## config.mk

```make
export PLATFORM = ihp-sg13g2
export DESIGN_NAME = id_ex_shift_flat
export DESIGN_NICKNAME = d
export VERILOG_FILES = /design/src/rtl/id_ex_shift_if.sv /design/src/rtl/id_ex_shift.sv /design/src/flat_wrapper.sv
export SDC_FILE = /design/constraint.sdc
export NUM_CORES = 1
export LEC_CHECK = 0
export BUFFER_PORTS_ARGS = -buffer_cell sg13g2_buf_4
export CAP_MARGIN = 25
export CORE_MARGIN = 20
export CORE_UTILIZATION = 40
export DETAILED_ROUTE_END_ITERATION = 10
export PLACE_DENSITY = 0.7
export SKIP_CTS_REPAIR_TIMING = 1
export SLEW_MARGIN = 10
export SYNTH_ARGS = -nofsm -noshare
export SYNTH_HDL_FRONTEND = slang
export SYNTH_SLANG_ARGS = --single-unit
export TNS_END_PERCENT = 30
```

## constraint.sdc

```tcl
create_clock -name i_clk -period 1.43 [get_ports i_clk]
set_input_delay 0.2145 -clock i_clk [delete_from_list [all_inputs] [get_ports i_clk]]
set_output_delay 0.2145 -clock i_clk [all_outputs]
set_load 0.02 [all_outputs]
```

## src/rtl/id_ex_shift_if.sv

```systemverilog
// ID/EX shift-stage bus: ID-side instruction fields, forwarding sources and
// the EX-side shifter operands. The stage itself takes the slave view.
interface id_ex_shift_if;
  logic        i_Valid;
  logic        i_Stall;
  logic        i_Flush;
  logic [4:0]  i_Shamt;
  logic        i_ShiftVar;
  logic [1:0]  i_OpSift;
  logic [4:0]  i_Rs;
  logic [4:0]  i_Rt;
  logic [4:0]  i_Rd;
  logic [31:0] i_RsData;
  logic [31:0] i_RtData;
  logic        i_ExMemWr;
  logic [4:0]  i_ExMemRd;
  logic [31:0] i_ExMemRes;
  logic        i_MemWbWr;
  logic [4:0]  i_MemWbRd;
  logic [31:0] i_MemWbRes;
  logic [4:0]  o_SA;
  logic [31:0] o_B;
  logic [1:0]  o_OpSift;
  logic [4:0]  o_Rd;
  logic        o_RegWr;
  logic        o_Valid;

  modport master (
    output i_Valid, i_Stall, i_Flush, i_Shamt, i_ShiftVar, i_OpSift,
           i_Rs, i_Rt, i_Rd, i_RsData, i_RtData,
           i_ExMemWr, i_ExMemRd, i_ExMemRes, i_MemWbWr, i_MemWbRd, i_MemWbRes,
    input  o_SA, o_B, o_OpSift, o_Rd, o_RegWr, o_Valid
  );

  modport slave (
    input  i_Valid, i_Stall, i_Flush, i_Shamt, i_ShiftVar, i_OpSift,
           i_Rs, i_Rt, i_Rd, i_RsData, i_RtData,
           i_ExMemWr, i_ExMemRd, i_ExMemRes, i_MemWbWr, i_MemWbRd, i_MemWbRes,
    output o_SA, o_B, o_OpSift, o_Rd, o_RegWr, o_Valid
  );
endinterface

```

## src/rtl/id_ex_shift.sv

```systemverilog
// ID/EX pipeline register for shift-class instructions with EX/MEM and MEM/WB
// operand forwarding applied combinationally on the registered fields.
module id_ex_shift (
  input  logic         i_clk,
  input  logic         i_rst_n,
  id_ex_shift_if.slave bus
);

  logic        valid_q,     valid_d;
  logic [4:0]  shamt_q,     shamt_d;
  logic        shift_var_q, shift_var_d;
  logic [1:0]  op_q,        op_d;
  logic [4:0]  rs_q,        rs_d;
  logic [4:0]  rt_q,        rt_d;
  logic [4:0]  rd_q,        rd_d;
  // Only the low five bits of Rs can ever reach the shift amount.
  logic [4:0]  rs_sa_q,     rs_sa_d;
  logic [31:0] rt_data_q,   rt_data_d;

  logic unused_rs_data_hi;
  assign unused_rs_data_hi = ^bus.i_RsData[31:5];

  always_comb begin
    valid_d     = valid_q;
    shamt_d     = shamt_q;
    shift_var_d = shift_var_q;
    op_d        = op_q;
    rs_d        = rs_q;
    rt_d        = rt_q;
    rd_d        = rd_q;
    rs_sa_d     = rs_sa_q;
    rt_data_d   = rt_data_q;
    if (bus.i_Flush) begin
      valid_d     = 1'b0;
      shamt_d     = '0;
      shift_var_d = 1'b0;
      op_d        = '0;
      rs_d        = '0;
      rt_d        = '0;
      rd_d        = '0;
      rs_sa_d     = '0;
      rt_data_d   = '0;
    end else if (!bus.i_Stall) begin
      valid_d     = bus.i_Valid;
      shamt_d     = bus.i_Shamt;
      shift_var_d = bus.i_ShiftVar;
      op_d        = bus.i_OpSift;
      rs_d        = bus.i_Rs;
      rt_d        = bus.i_Rt;
      rd_d        = bus.i_Rd;
      rs_sa_d     = bus.i_RsData[4:0];
      rt_data_d   = bus.i_RtData;
    end
  end

  always_ff @(posedge i_clk or negedge i_rst_n) begin
    if (!i_rst_n) begin
      valid_q     <= 1'b0;
      shamt_q     <= '0;
      shift_var_q <= 1'b0;
      op_q        <= '0;
      rs_q        <= '0;
      rt_q        <= '0;
      rd_q        <= '0;
      rs_sa_q     <= '0;
      rt_data_q   <= '0;
    end else begin
      valid_q     <= valid_d;
      shamt_q     <= shamt_d;
      shift_var_q <= shift_var_d;
      op_q        <= op_d;
      rs_q        <= rs_d;
      rt_q        <= rt_d;
      rd_q        <= rd_d;
      rs_sa_q     <= rs_sa_d;
      rt_data_q   <= rt_data_d;
    end
  end

  // A source qualifies only with write enable set and a non-zero destination.
  logic ex_hit_rs, ex_hit_rt, wb_hit_rs, wb_hit_rt;
  assign ex_hit_rs = bus.i_ExMemWr && (bus.i_ExMemRd != 5'd0) && (bus.i_ExMemRd == rs_q);
  assign ex_hit_rt = bus.i_ExMemWr && (bus.i_ExMemRd != 5'd0) && (bus.i_ExMemRd == rt_q);
  assign wb_hit_rs = bus.i_MemWbWr && (bus.i_MemWbRd != 5'd0) && (bus.i_MemWbRd == rs_q);
  assign wb_hit_rt = bus.i_MemWbWr && (bus.i_MemWbRd != 5'd0) && (bus.i_MemWbRd == rt_q);

  logic [4:0]  fwd_rs_sa;
  logic [31:0] fwd_rt;
  assign fwd_rs_sa = ex_hit_rs ? bus.i_ExMemRes[4:0] :
                     wb_hit_rs ? bus.i_MemWbRes[4:0] : rs_sa_q;
  assign fwd_rt    = ex_hit_rt ? bus.i_ExMemRes :
                     wb_hit_rt ? bus.i_MemWbRes : rt_data_q;

  assign bus.o_SA     = shift_var_q ? fwd_rs_sa : shamt_q;
  assign bus.o_B      = fwd_rt;
  assign bus.o_OpSift = op_q;
  assign bus.o_Rd     = rd_q;
  assign bus.o_RegWr  = valid_q;
  assign bus.o_Valid  = valid_q;

endmodule

```

## src/flat_wrapper.sv

```systemverilog
// flat-port wrapper written by rule: the top's interface ports become plain ports
module id_ex_shift_flat 
  (i_clk, i_rst_n, bus_i_Valid, bus_i_Stall, bus_i_Flush, bus_i_Shamt, bus_i_ShiftVar, bus_i_OpSift, bus_i_Rs, bus_i_Rt, bus_i_Rd, bus_i_RsData, bus_i_RtData, bus_i_ExMemWr, bus_i_ExMemRd, bus_i_ExMemRes, bus_i_MemWbWr, bus_i_MemWbRd, bus_i_MemWbRes, bus_o_SA, bus_o_B, bus_o_OpSift, bus_o_Rd, bus_o_RegWr, bus_o_Valid);
  id_ex_shift_if bus_i ();
  input  logic i_clk;
  input  logic i_rst_n;
  input wire logic [$bits(bus_i.i_Valid)-1:0] bus_i_Valid;
  input wire logic [$bits(bus_i.i_Stall)-1:0] bus_i_Stall;
  input wire logic [$bits(bus_i.i_Flush)-1:0] bus_i_Flush;
  input wire logic [$bits(bus_i.i_Shamt)-1:0] bus_i_Shamt;
  input wire logic [$bits(bus_i.i_ShiftVar)-1:0] bus_i_ShiftVar;
  input wire logic [$bits(bus_i.i_OpSift)-1:0] bus_i_OpSift;
  input wire logic [$bits(bus_i.i_Rs)-1:0] bus_i_Rs;
  input wire logic [$bits(bus_i.i_Rt)-1:0] bus_i_Rt;
  input wire logic [$bits(bus_i.i_Rd)-1:0] bus_i_Rd;
  input wire logic [$bits(bus_i.i_RsData)-1:0] bus_i_RsData;
  input wire logic [$bits(bus_i.i_RtData)-1:0] bus_i_RtData;
  input wire logic [$bits(bus_i.i_ExMemWr)-1:0] bus_i_ExMemWr;
  input wire logic [$bits(bus_i.i_ExMemRd)-1:0] bus_i_ExMemRd;
  input wire logic [$bits(bus_i.i_ExMemRes)-1:0] bus_i_ExMemRes;
  input wire logic [$bits(bus_i.i_MemWbWr)-1:0] bus_i_MemWbWr;
  input wire logic [$bits(bus_i.i_MemWbRd)-1:0] bus_i_MemWbRd;
  input wire logic [$bits(bus_i.i_MemWbRes)-1:0] bus_i_MemWbRes;
  output wire logic [$bits(bus_i.o_SA)-1:0] bus_o_SA;
  output wire logic [$bits(bus_i.o_B)-1:0] bus_o_B;
  output wire logic [$bits(bus_i.o_OpSift)-1:0] bus_o_OpSift;
  output wire logic [$bits(bus_i.o_Rd)-1:0] bus_o_Rd;
  output wire logic [$bits(bus_i.o_RegWr)-1:0] bus_o_RegWr;
  output wire logic [$bits(bus_i.o_Valid)-1:0] bus_o_Valid;
  assign bus_i.i_Valid = bus_i_Valid;
  assign bus_i.i_Stall = bus_i_Stall;
  assign bus_i.i_Flush = bus_i_Flush;
  assign bus_i.i_Shamt = bus_i_Shamt;
  assign bus_i.i_ShiftVar = bus_i_ShiftVar;
  assign bus_i.i_OpSift = bus_i_OpSift;
  assign bus_i.i_Rs = bus_i_Rs;
  assign bus_i.i_Rt = bus_i_Rt;
  assign bus_i.i_Rd = bus_i_Rd;
  assign bus_i.i_RsData = bus_i_RsData;
  assign bus_i.i_RtData = bus_i_RtData;
  assign bus_i.i_ExMemWr = bus_i_ExMemWr;
  assign bus_i.i_ExMemRd = bus_i_ExMemRd;
  assign bus_i.i_ExMemRes = bus_i_ExMemRes;
  assign bus_i.i_MemWbWr = bus_i_MemWbWr;
  assign bus_i.i_MemWbRd = bus_i_MemWbRd;
  assign bus_i.i_MemWbRes = bus_i_MemWbRes;
  assign bus_o_SA = bus_i.o_SA;
  assign bus_o_B = bus_i.o_B;
  assign bus_o_OpSift = bus_i.o_OpSift;
  assign bus_o_Rd = bus_i.o_Rd;
  assign bus_o_RegWr = bus_i.o_RegWr;
  assign bus_o_Valid = bus_i.o_Valid;
  id_ex_shift u_core (.i_clk(i_clk), .i_rst_n(i_rst_n), .bus(bus_i));
endmodule
```

After elaboration in Yosys (flattened, before gate mapping)
Cells that the tools add are included. Widths: inputs -> output; s select.

Reduce and logical (&&, ||, !) cells: 8. Equal/unequal tests: 5. Multiplexer cells: 23.

Operators by type and width (count): $mux 32 (4); $mux 5 (13); $eq 5x5->1 (4); $reduce_bool 5->1 (2); $logic_and 1x1->1 (6); $mux 1 (4); $mux 2 (2); $ne 2x1->1 const B (1).

Register bits: 61. Input bits: 168. Output and inout bits: 46. Word-level logic and storage cells: 45.

Logic depth before layout (Yosys ltp)
Gate-level depths: netlist of the first run.

Depth in word-level cells: 6. Gate-level depth with buffers: 7. Gate-level depth less buffers: 5.

Worst setup path after synthesis of the first run
Ideal clock, no wire load.

Path kind: in2out. Start: in bus_i_MemWbRd[3]. End: out bus_o_B[10]. Required time: 1.216 ns. Path buffers: 2. Path slack: 0.208 ns. Stages: 7. Data arrival time: 1.007 ns. Cell sequence: nor4_2 > a21oi_1 > nand4_1 > buf_4 > buf_8 > mux2_1 > mux2_1.

Word-level cells in the longest chain between the ends: 5.

Ends and longest elaborated chain: start: declaration (RTL line flat_wrapper.sv:22) `input wire logic [$bits(bus_i.i_MemWbRd)-1:0] bus_i_MemWbRd;`; $reduce_bool 5->1 (RTL line id_ex_shift.sv:85) `assign wb_hit_rt = bus.i_MemWbWr && (bus.i_MemWbRd != 5'd0) && (bus.i_MemWbRd == rt_q);`; $logic_and 1x1->1 (RTL line id_ex_shift.sv:85); $logic_and 1x1->1 (*) (RTL line id_ex_shift.sv:85); $mux 32 (*) (RTL line id_ex_shift.sv:92) `wb_hit_rt ? bus.i_MemWbRes : rt_data_q;`; $mux 32 (*) (RTL line id_ex_shift.sv:91) `assign fwd_rt = ex_hit_rt ? bus.i_ExMemRes :`; end: declaration (RTL line flat_wrapper.sv:25) `output wire logic [$bits(bus_i.o_B)-1:0] bus_o_B;`.

Mark *: on every way between the ends. The rest lies on a longest branch, timed or not.

Final worst setup path of the first run
Start: reg u_core.rs_q[1]. End: out bus_o_SA[0].

Word-level cells in the longest chain between the ends: 5.

Ends and longest elaborated chain: start: declaration (RTL line id_ex_shift.sv:13) `logic [4:0] rs_q, rs_d;`; start signal: assignment (RTL line id_ex_shift.sv:72) `rs_q <= rs_d;`; $eq 5x5->1 (RTL line id_ex_shift.sv:84) `assign wb_hit_rs = bus.i_MemWbWr && (bus.i_MemWbRd != 5'd0) && (bus.i_MemWbRd == rs_q);`; $logic_and 1x1->1 (RTL line id_ex_shift.sv:84); $mux 5 (RTL line id_ex_shift.sv:90) `wb_hit_rs ? bus.i_MemWbRes[4:0] : rs_sa_q;`; $mux 5 (*) (RTL line id_ex_shift.sv:89) `assign fwd_rs_sa = ex_hit_rs ? bus.i_ExMemRes[4:0] :`; $mux 5 (*) (RTL line id_ex_shift.sv:94) `assign bus.o_SA = shift_var_q ? fwd_rs_sa : shamt_q;`; end: declaration (RTL line flat_wrapper.sv:24) `output wire logic [$bits(bus_i.o_SA)-1:0] bus_o_SA;`.

Marks and branches as above.

==> flow_summary_export.csv, run 1 <==
group,metric,value,unit
place,port_buffers,186,
hold_path,hold_path_class,"in2reg",
power_and_ir_drop,p_per_area,431,mW/mm2
power_and_ir_drop,leakage,490,nW
floorplan,ios,214,
worst_setup_path,cp-end-kind,"output port",
floorplan,die_w,172,um
timing,hold_slack,31.4,ps
global_routing,grt_pass1_vias,3886,
floorplan,tap_cells,0,
place,dpl.hpwl,15700,um
finish,final_cells,667,
routing,first_iter_violations,152,
global_routing,grt_max_degree,17,
logic_synthesis,ys_seq_area_share,43.2,%
flow_run,cap_violations,0,
logic_synthesis,netlist_instances,416,
routing,wl_metal2,10400,um
clocking,h-tree-depth,4,
timing,max_slew.worst_pin.slew,254,ps
clocking,cts_buffers,17,
worst_setup_path,cp-start-kind,"flip-flop",
clocking,insertion_delay,330,ps
logic_synthesis,avgSynthCellArea,16.6,um2
timing,slew_viol_final,0,
timing,fin_crit,1720,ps
logic_synthesis,synth-warning-count,1,
worst_setup_path,path_delay_family,"compound AO/OA/AOI/OAI gates",
routing,dr.pass1.iters,4,
timing,hold_viol,0,
routing,vias_per_cell,5.41,
routing,drt-total-wl,18400,um
run_status,status,"finished with violations",
clocking,cts.clk_slew.worst_paths,30,ps
floorplan,die_area,0.0294,mm2
timing,setup_viol,37,
routing,metal4_length,202,um
clocking,clockBufferDepth,2,
finish,antennaDiodeCount,0,
global_routing,antenna_found_initial,0,
global_routing,track_usage,8.50,%
timing,max_freq,0.580,GHz
finish,synthToLayoutAreaGrowth,50.7,%
logic_synthesis,syn_nets,584,
place,dp_cells,645,
routing,dr_wl_metal3,7870,um
timing,drv_fanout,1,
logic_synthesis,ys_ff_latch,61,
finish,drive_gt1_share,35.7,%
global_routing,grt_pass1_wl,27400,um
floorplan,core,0.0168,mm2
floorplan,start_util,41.1,%
finish,fin_nets,834,
run_status,violations,"fanout limit, setup timing",
power_and_ir_drop,ir_worst_vdd,10.9,mV
floorplan,num_rows,34,
place,dp_slack,-86.5,ps
worst_setup_path,path_common_cell,"a221oi_1",
timing,rsz0062_at_grt,"yes",
worst_setup_path,worstSetupPathType,"reg2out",
floorplan,die_h,172,um
timing,post-route-period-util,121,%
clocking,cts_tree,"done",
worst_setup_path,crit_buf_inv,2,
worst_setup_path,cpPeakStageDelay,210,ps
worst_setup_path,worstPathCellList,"or2_1 > a221oi_1 > buf_2 > nand3_1 > a221oi_1 > nand2b_1 > buf_4",
finish,final_common_cell,"buf_4",
place,place.gp.congestion,0.532,
timing,relSlewSlack,89.9,%
finish,fin_util,61.9,%
logic_synthesis,synth_cell_types,27,
finish,final_cell_mix,"buf_4, nand2b_1, mux2_1",
timing,finalWorstSetupSlack,-295,ps
logic_synthesis,synth_area,0.00692,mm2
routing,wl_per_cell,27.7,um
worst_setup_path,crit_required,1220,ps
worst_setup_path,cp_slowest_cell,"a221oi_1",
worst_setup_path,cp.arrival,1510,ps
worst_setup_path,worst-path-max-fanout,7,
routing,drc,0,
timing,finClkSkew,0,ps
clocking,cts_root_buf,"buf_4",
global_routing,grt-ovfl-total,0,
routing,vias,3607,
routing,ant_nets,0,
clocking,clock_sink_count,61,
==> layout make-up <==
cell class              count  area (um2)
fillers                   886        6410
multi-input cells         313        3550
repair buffers            264        3430
flip-flops and latches     61        3000
clock buffers              17         392
inverters                   9        49.0
clock inverters             3        16.3
==> registers in the layout, indices dropped and copies added, names as in the netlist <==
| register | cells |
|---|---|
| u_core.bus.o_RegWr | 1 |
| u_core.shamt_q | 5 |
| u_core.rt_q | 5 |
| u_core.bus.o_Rd | 5 |
| u_core.rs_q | 5 |
| u_core.shift_var_q | 1 |
| u_core.rs_sa_q | 5 |
| u_core.bus.o_OpSift | 2 |
| u_core.rt_data_q | 32 |
==> power by group <==
group	switching, W	internal, W
sequential	0.0000364	0.00241
clock	0.000485	0.000847
combinational	0.000284	0.000436
==> worst register-to-register path: cells and delay by family, from the launching register on <==
kind | cells | stage delay, ps
flip-flops | 1 | 190
buffers and inverters | 1 | 100
AND/OR/NAND/NOR | 1 | 60
AO/OA/AOI/OAI | 1 | 60
==> worst paths after layout <==
kind	start	to	slack (ps)	cells past startpoint
max	u_core.rs_q[1]	bus_o_SA[0]	-290	7
min	bus_i_Flush	u_core.rt_data_q[23]	30	2
max reg2reg	u_core.rt_q[0]	u_core.rt_q[0]	900	3
min reg2reg	u_core.rt_data_q[23]	u_core.rt_data_q[23]	290	2
max in group asynchronous	i_rst_n	u_core.rt_data_q[1]	860	3
min in group asynchronous	i_rst_n	u_core.rt_data_q[18]	110	1
==> cells in the mapped netlist (all sizes together) <==
cell,n,area (um2)
nand2b,66,599
mux2,64,1160
nand2,63,457
a21oi,62,562
dfrbpq,61,2990
buf,33,356
xor2,10,145
inv,9,49.0
xnor2,9,131
a221oi,6,87.1
nand3,6,54.4
a21o,5,63.5
a22oi,5,54.2
and2,5,45.4
nor4,4,76.2
nor2,2,18.1
nor3,2,25.4
and4,1,14.5
nand4,1,10.9
nor2b,1,12.7
or2,1,9.07
==> logic make-up after synthesis <==
logic type	after synthesis	synth area share, %
buf+inv	42	5.85
compound gates	78	11.1
flops	61	43.2
mux	64	16.8
simple gates	152	19.1
xor+xnor	19	3.99
==> metal layers <==
metal	vias to the layer above	share of wire, %	GRT usage, %
Metal1	1955	-	-
Metal2	1625	56	21.7
Metal3	27	43	13.2
Metal4	0	1.1	0.125
Metal5	-	0	0
==> through the flow <==
step           power (W)  setup TNS [ps]  area, um2
6_report         0.00450           -9580      10400
5_1_grt          0.00466          -13440      10400
4_1_cts          0.00452          -11540      10400
3_5_place_dp     0.00318           -1780       9960
3_3_place_gp     0.00316            -525       9950
2_1_floorplan    0.00275               0       6920
Note: power is estimated with default switching activity, not from simulation.
==> run 2, diff against run 1 <==
CELL_PAD_IN_SITES_DETAIL_PLACEMENT = 0   (was not set)
CELL_PAD_IN_SITES_GLOBAL_PLACEMENT = 1   (was not set)
CORE_UTILIZATION = 36   (was 40)
PLACE_DENSITY = not set   (was 0.7)
PLACE_DENSITY_LB_ADDON = 0.1   (was not set)
==> flow_summary_export.csv, run 2 (same netlist as run 1, synthesis figures left out) <==
group,metric,value,unit
routing,first_iter_violations,135,
global_routing,metal2_usage,19.5,%
clocking,h-tree-depth,4,
worst_setup_path,worstPathCellList,"xor2_1 > nor3_2 > nand4_1 > buf_4 > buf_8 > mux2_1 > mux2_1 > buf_4",
global_routing,busiest_layer,"Metal2",
finish,largest_reg_flops,32,
power_and_ir_drop,p_switching,0.000823,W
finish,register_area,0.00300,mm2
floorplan,core,0.0183,mm2
floorplan,die_h,179,um
power_and_ir_drop,p_per_area,427,mW/mm2
worst_setup_path,rr_worst_depth,3,
clocking,cts.clk_slew.worst_paths,30,ps
global_routing,grt-ovfl-total,0,
finish,multiInputGateArea,0.00355,mm2
global_routing,grt_max_degree,17,
finish,regMostFlops,"u_core.rt_data_q",
global_routing,grt_use_metal3,12.7,%
place,place.gp.congestion,0.554,
run_status,violations,"fanout limit, setup timing",
floorplan,tap_cells,0,
global_routing,grt_pass1_vias,3928,
floorplan,die_area,0.0319,mm2
clocking,insertion_delay,330,ps
finish,fin_nets,833,
worst_setup_path,reg2reg_to,"u_core.rt_q[0]",
worst_setup_path,cp-end-kind,"output port",
worst_setup_path,cp-start-kind,"flip-flop",
place,dpl.hpwl,16100,um
worst_setup_path,cp.arrival,1480,ps
finish,fin_util,58.0,%
power_and_ir_drop,power.total,0.00453,W
timing,fin_crit,1700,ps
global_routing,grtUsagemetal4,0,%
timing,setup_viol,37,
global_routing,antenna_found_initial,0,
power_and_ir_drop,clkPwrFrac,29.8,%
finish,final_cell_mix,"buf_4, nand2b_1, mux2_1",
timing,max_freq,0.589,GHz
timing,finClkSkew,0,ps
routing,metal4_length,163,um
clocking,clockBufferDepth,2,
power_and_ir_drop,swShare,18.2,%
routing,vias_per_cell,5.38,
routing,drc,0,
clocking,cts_tree,"done",
floorplan,num_rows,35,
worst_setup_path,worstSetupPathType,"reg2out",
flow_run,cap_violations,0,
clocking,clock_sink_count,61,
global_routing,grt_pass1_wl,27600,um
place,port_buffers,186,
worst_setup_path,cp_slowest_cell,"dfrbpq_2",
finish,antennaDiodeCount,0,
routing,drt-total-wl,18900,um
timing,rsz0062_at_grt,"yes",
power_and_ir_drop,ir_worst_vdd,7.97,mV
global_routing,track_usage,7.86,%
timing,finalWorstSetupSlack,-267,ps
clocking,cts_root_buf,"buf_4",
worst_setup_path,worst-path-max-fanout,8,
routing,ant_nets,0,
run_status,status,"finished with violations",
power_and_ir_drop,seq_power_share,54.0,%
worst_setup_path,setup.worst_path.end,"bus_o_B[27]",
finish,final_common_cell,"buf_4",
routing,vias,3583,
worst_setup_path,startpoint,"u_core.rt_q[2]",
floorplan,start_util,37.8,%
power_and_ir_drop,power_frac_comb,16.2,%
timing,slew_viol_final,0,
finish,drive_gt1_share,36.6,%
timing,drv_fanout,1,
routing,dr.pass1.iters,4,
floorplan,ios,214,
hold_path,hold_path_class,"in2reg",
routing,wl_per_cell,28.4,um
clocking,cts_buffers,17,
timing,hold_viol,0,
hold_path,hold_depth,2,
finish,synthToLayoutAreaGrowth,53.2,%
timing,post-route-period-util,119,%
timing,max_slew.worst_pin.slew,237,ps
routing,wl_metal2,10300,um
worst_setup_path,cpPeakStageDelay,190,ps
power_and_ir_drop,p_int,0.00371,W
place,dp_slack,-75.3,ps
routing,dr_wl_metal3,8450,um
power_and_ir_drop,leakage,572,nW
timing,setup_tns,-8720,ps
worst_setup_path,rrSetupSlack,900,ps
finish,n_fill_cell,999,
timing,relSlewSlack,90.5,%
worst_setup_path,regToRegStartpoint,"u_core.rt_q[0]",
worst_setup_path,crit_required,1220,ps
floorplan,die_w,179,um
-- run 2: final cells by class --
class | count | area share, %
sequential | 61 | 28.3
inverter | 9 | 0.462
clock buffer | 17 | 3.70
multi-input combinational | 313 | 33.5
timing repair buffer | 263 | 33.9
clock inverter | 3 | 0.154
-- run 2: per-stage QoR --
| stage | std cells | hold WS, ps | cell area [um2] |
|---|---|---|---|
| floorplan | 416 | 271 | 6920 |
| global placement | 637 | 282 | 9910 |
| detailed placement | 637 | 283 | 9910 |
| CTS | 657 | 23.3 | 10300 |
| global route | 666 | 13.5 | 10600 |
| finish | 666 | 30.2 | 10600 |
-- run 2: power groups by stage --
stage	clock, W	combinational [W]	sequential [W]
3_3_place_gp	0	0.000699	0.00246
4_1_cts	0.00138	0.000715	0.00244
6_report	0.00135	0.000734	0.00245
2_1_floorplan	0	0.000295	0.00246
5_1_grt	0.00145	0.000791	0.00245
3_5_place_dp	0	0.000712	0.00247
-- run 2: worst max-delay path, delay by kind of cell, from the launching register on --
kind	cells	cell delay (ps)
multiplexers	2	250
flip-flops	1	190
AND/OR/NAND/NOR	2	260
buffers and inverters	3	340
XOR/XNOR	1	100
-- run 2: layer usage --
layer | up-vias | share of wire (%)
Metal1 | 1964 | -
Metal2 | 1588 | 54
Metal3 | 31 | 45
Metal4 | 0 | 0.86
Metal5 | - | 0
-- run 2: worst min-delay path by stage --
stage / startpoint / to / slack, ps
floorplan: u_core.rt_data_q[2] / u_core.rt_data_q[2] / 270
global placement: u_core.rt_data_q[4] / u_core.rt_data_q[4] / 280
detailed placement: u_core.rs_sa_q[0] / u_core.rs_sa_q[0] / 280
CTS: bus_i_Flush / u_core.rs_sa_q[1] / 20
global route: bus_i_Flush / u_core.rs_sa_q[1] / 10
finish: bus_i_Flush / u_core.rs_sa_q[1] / 30
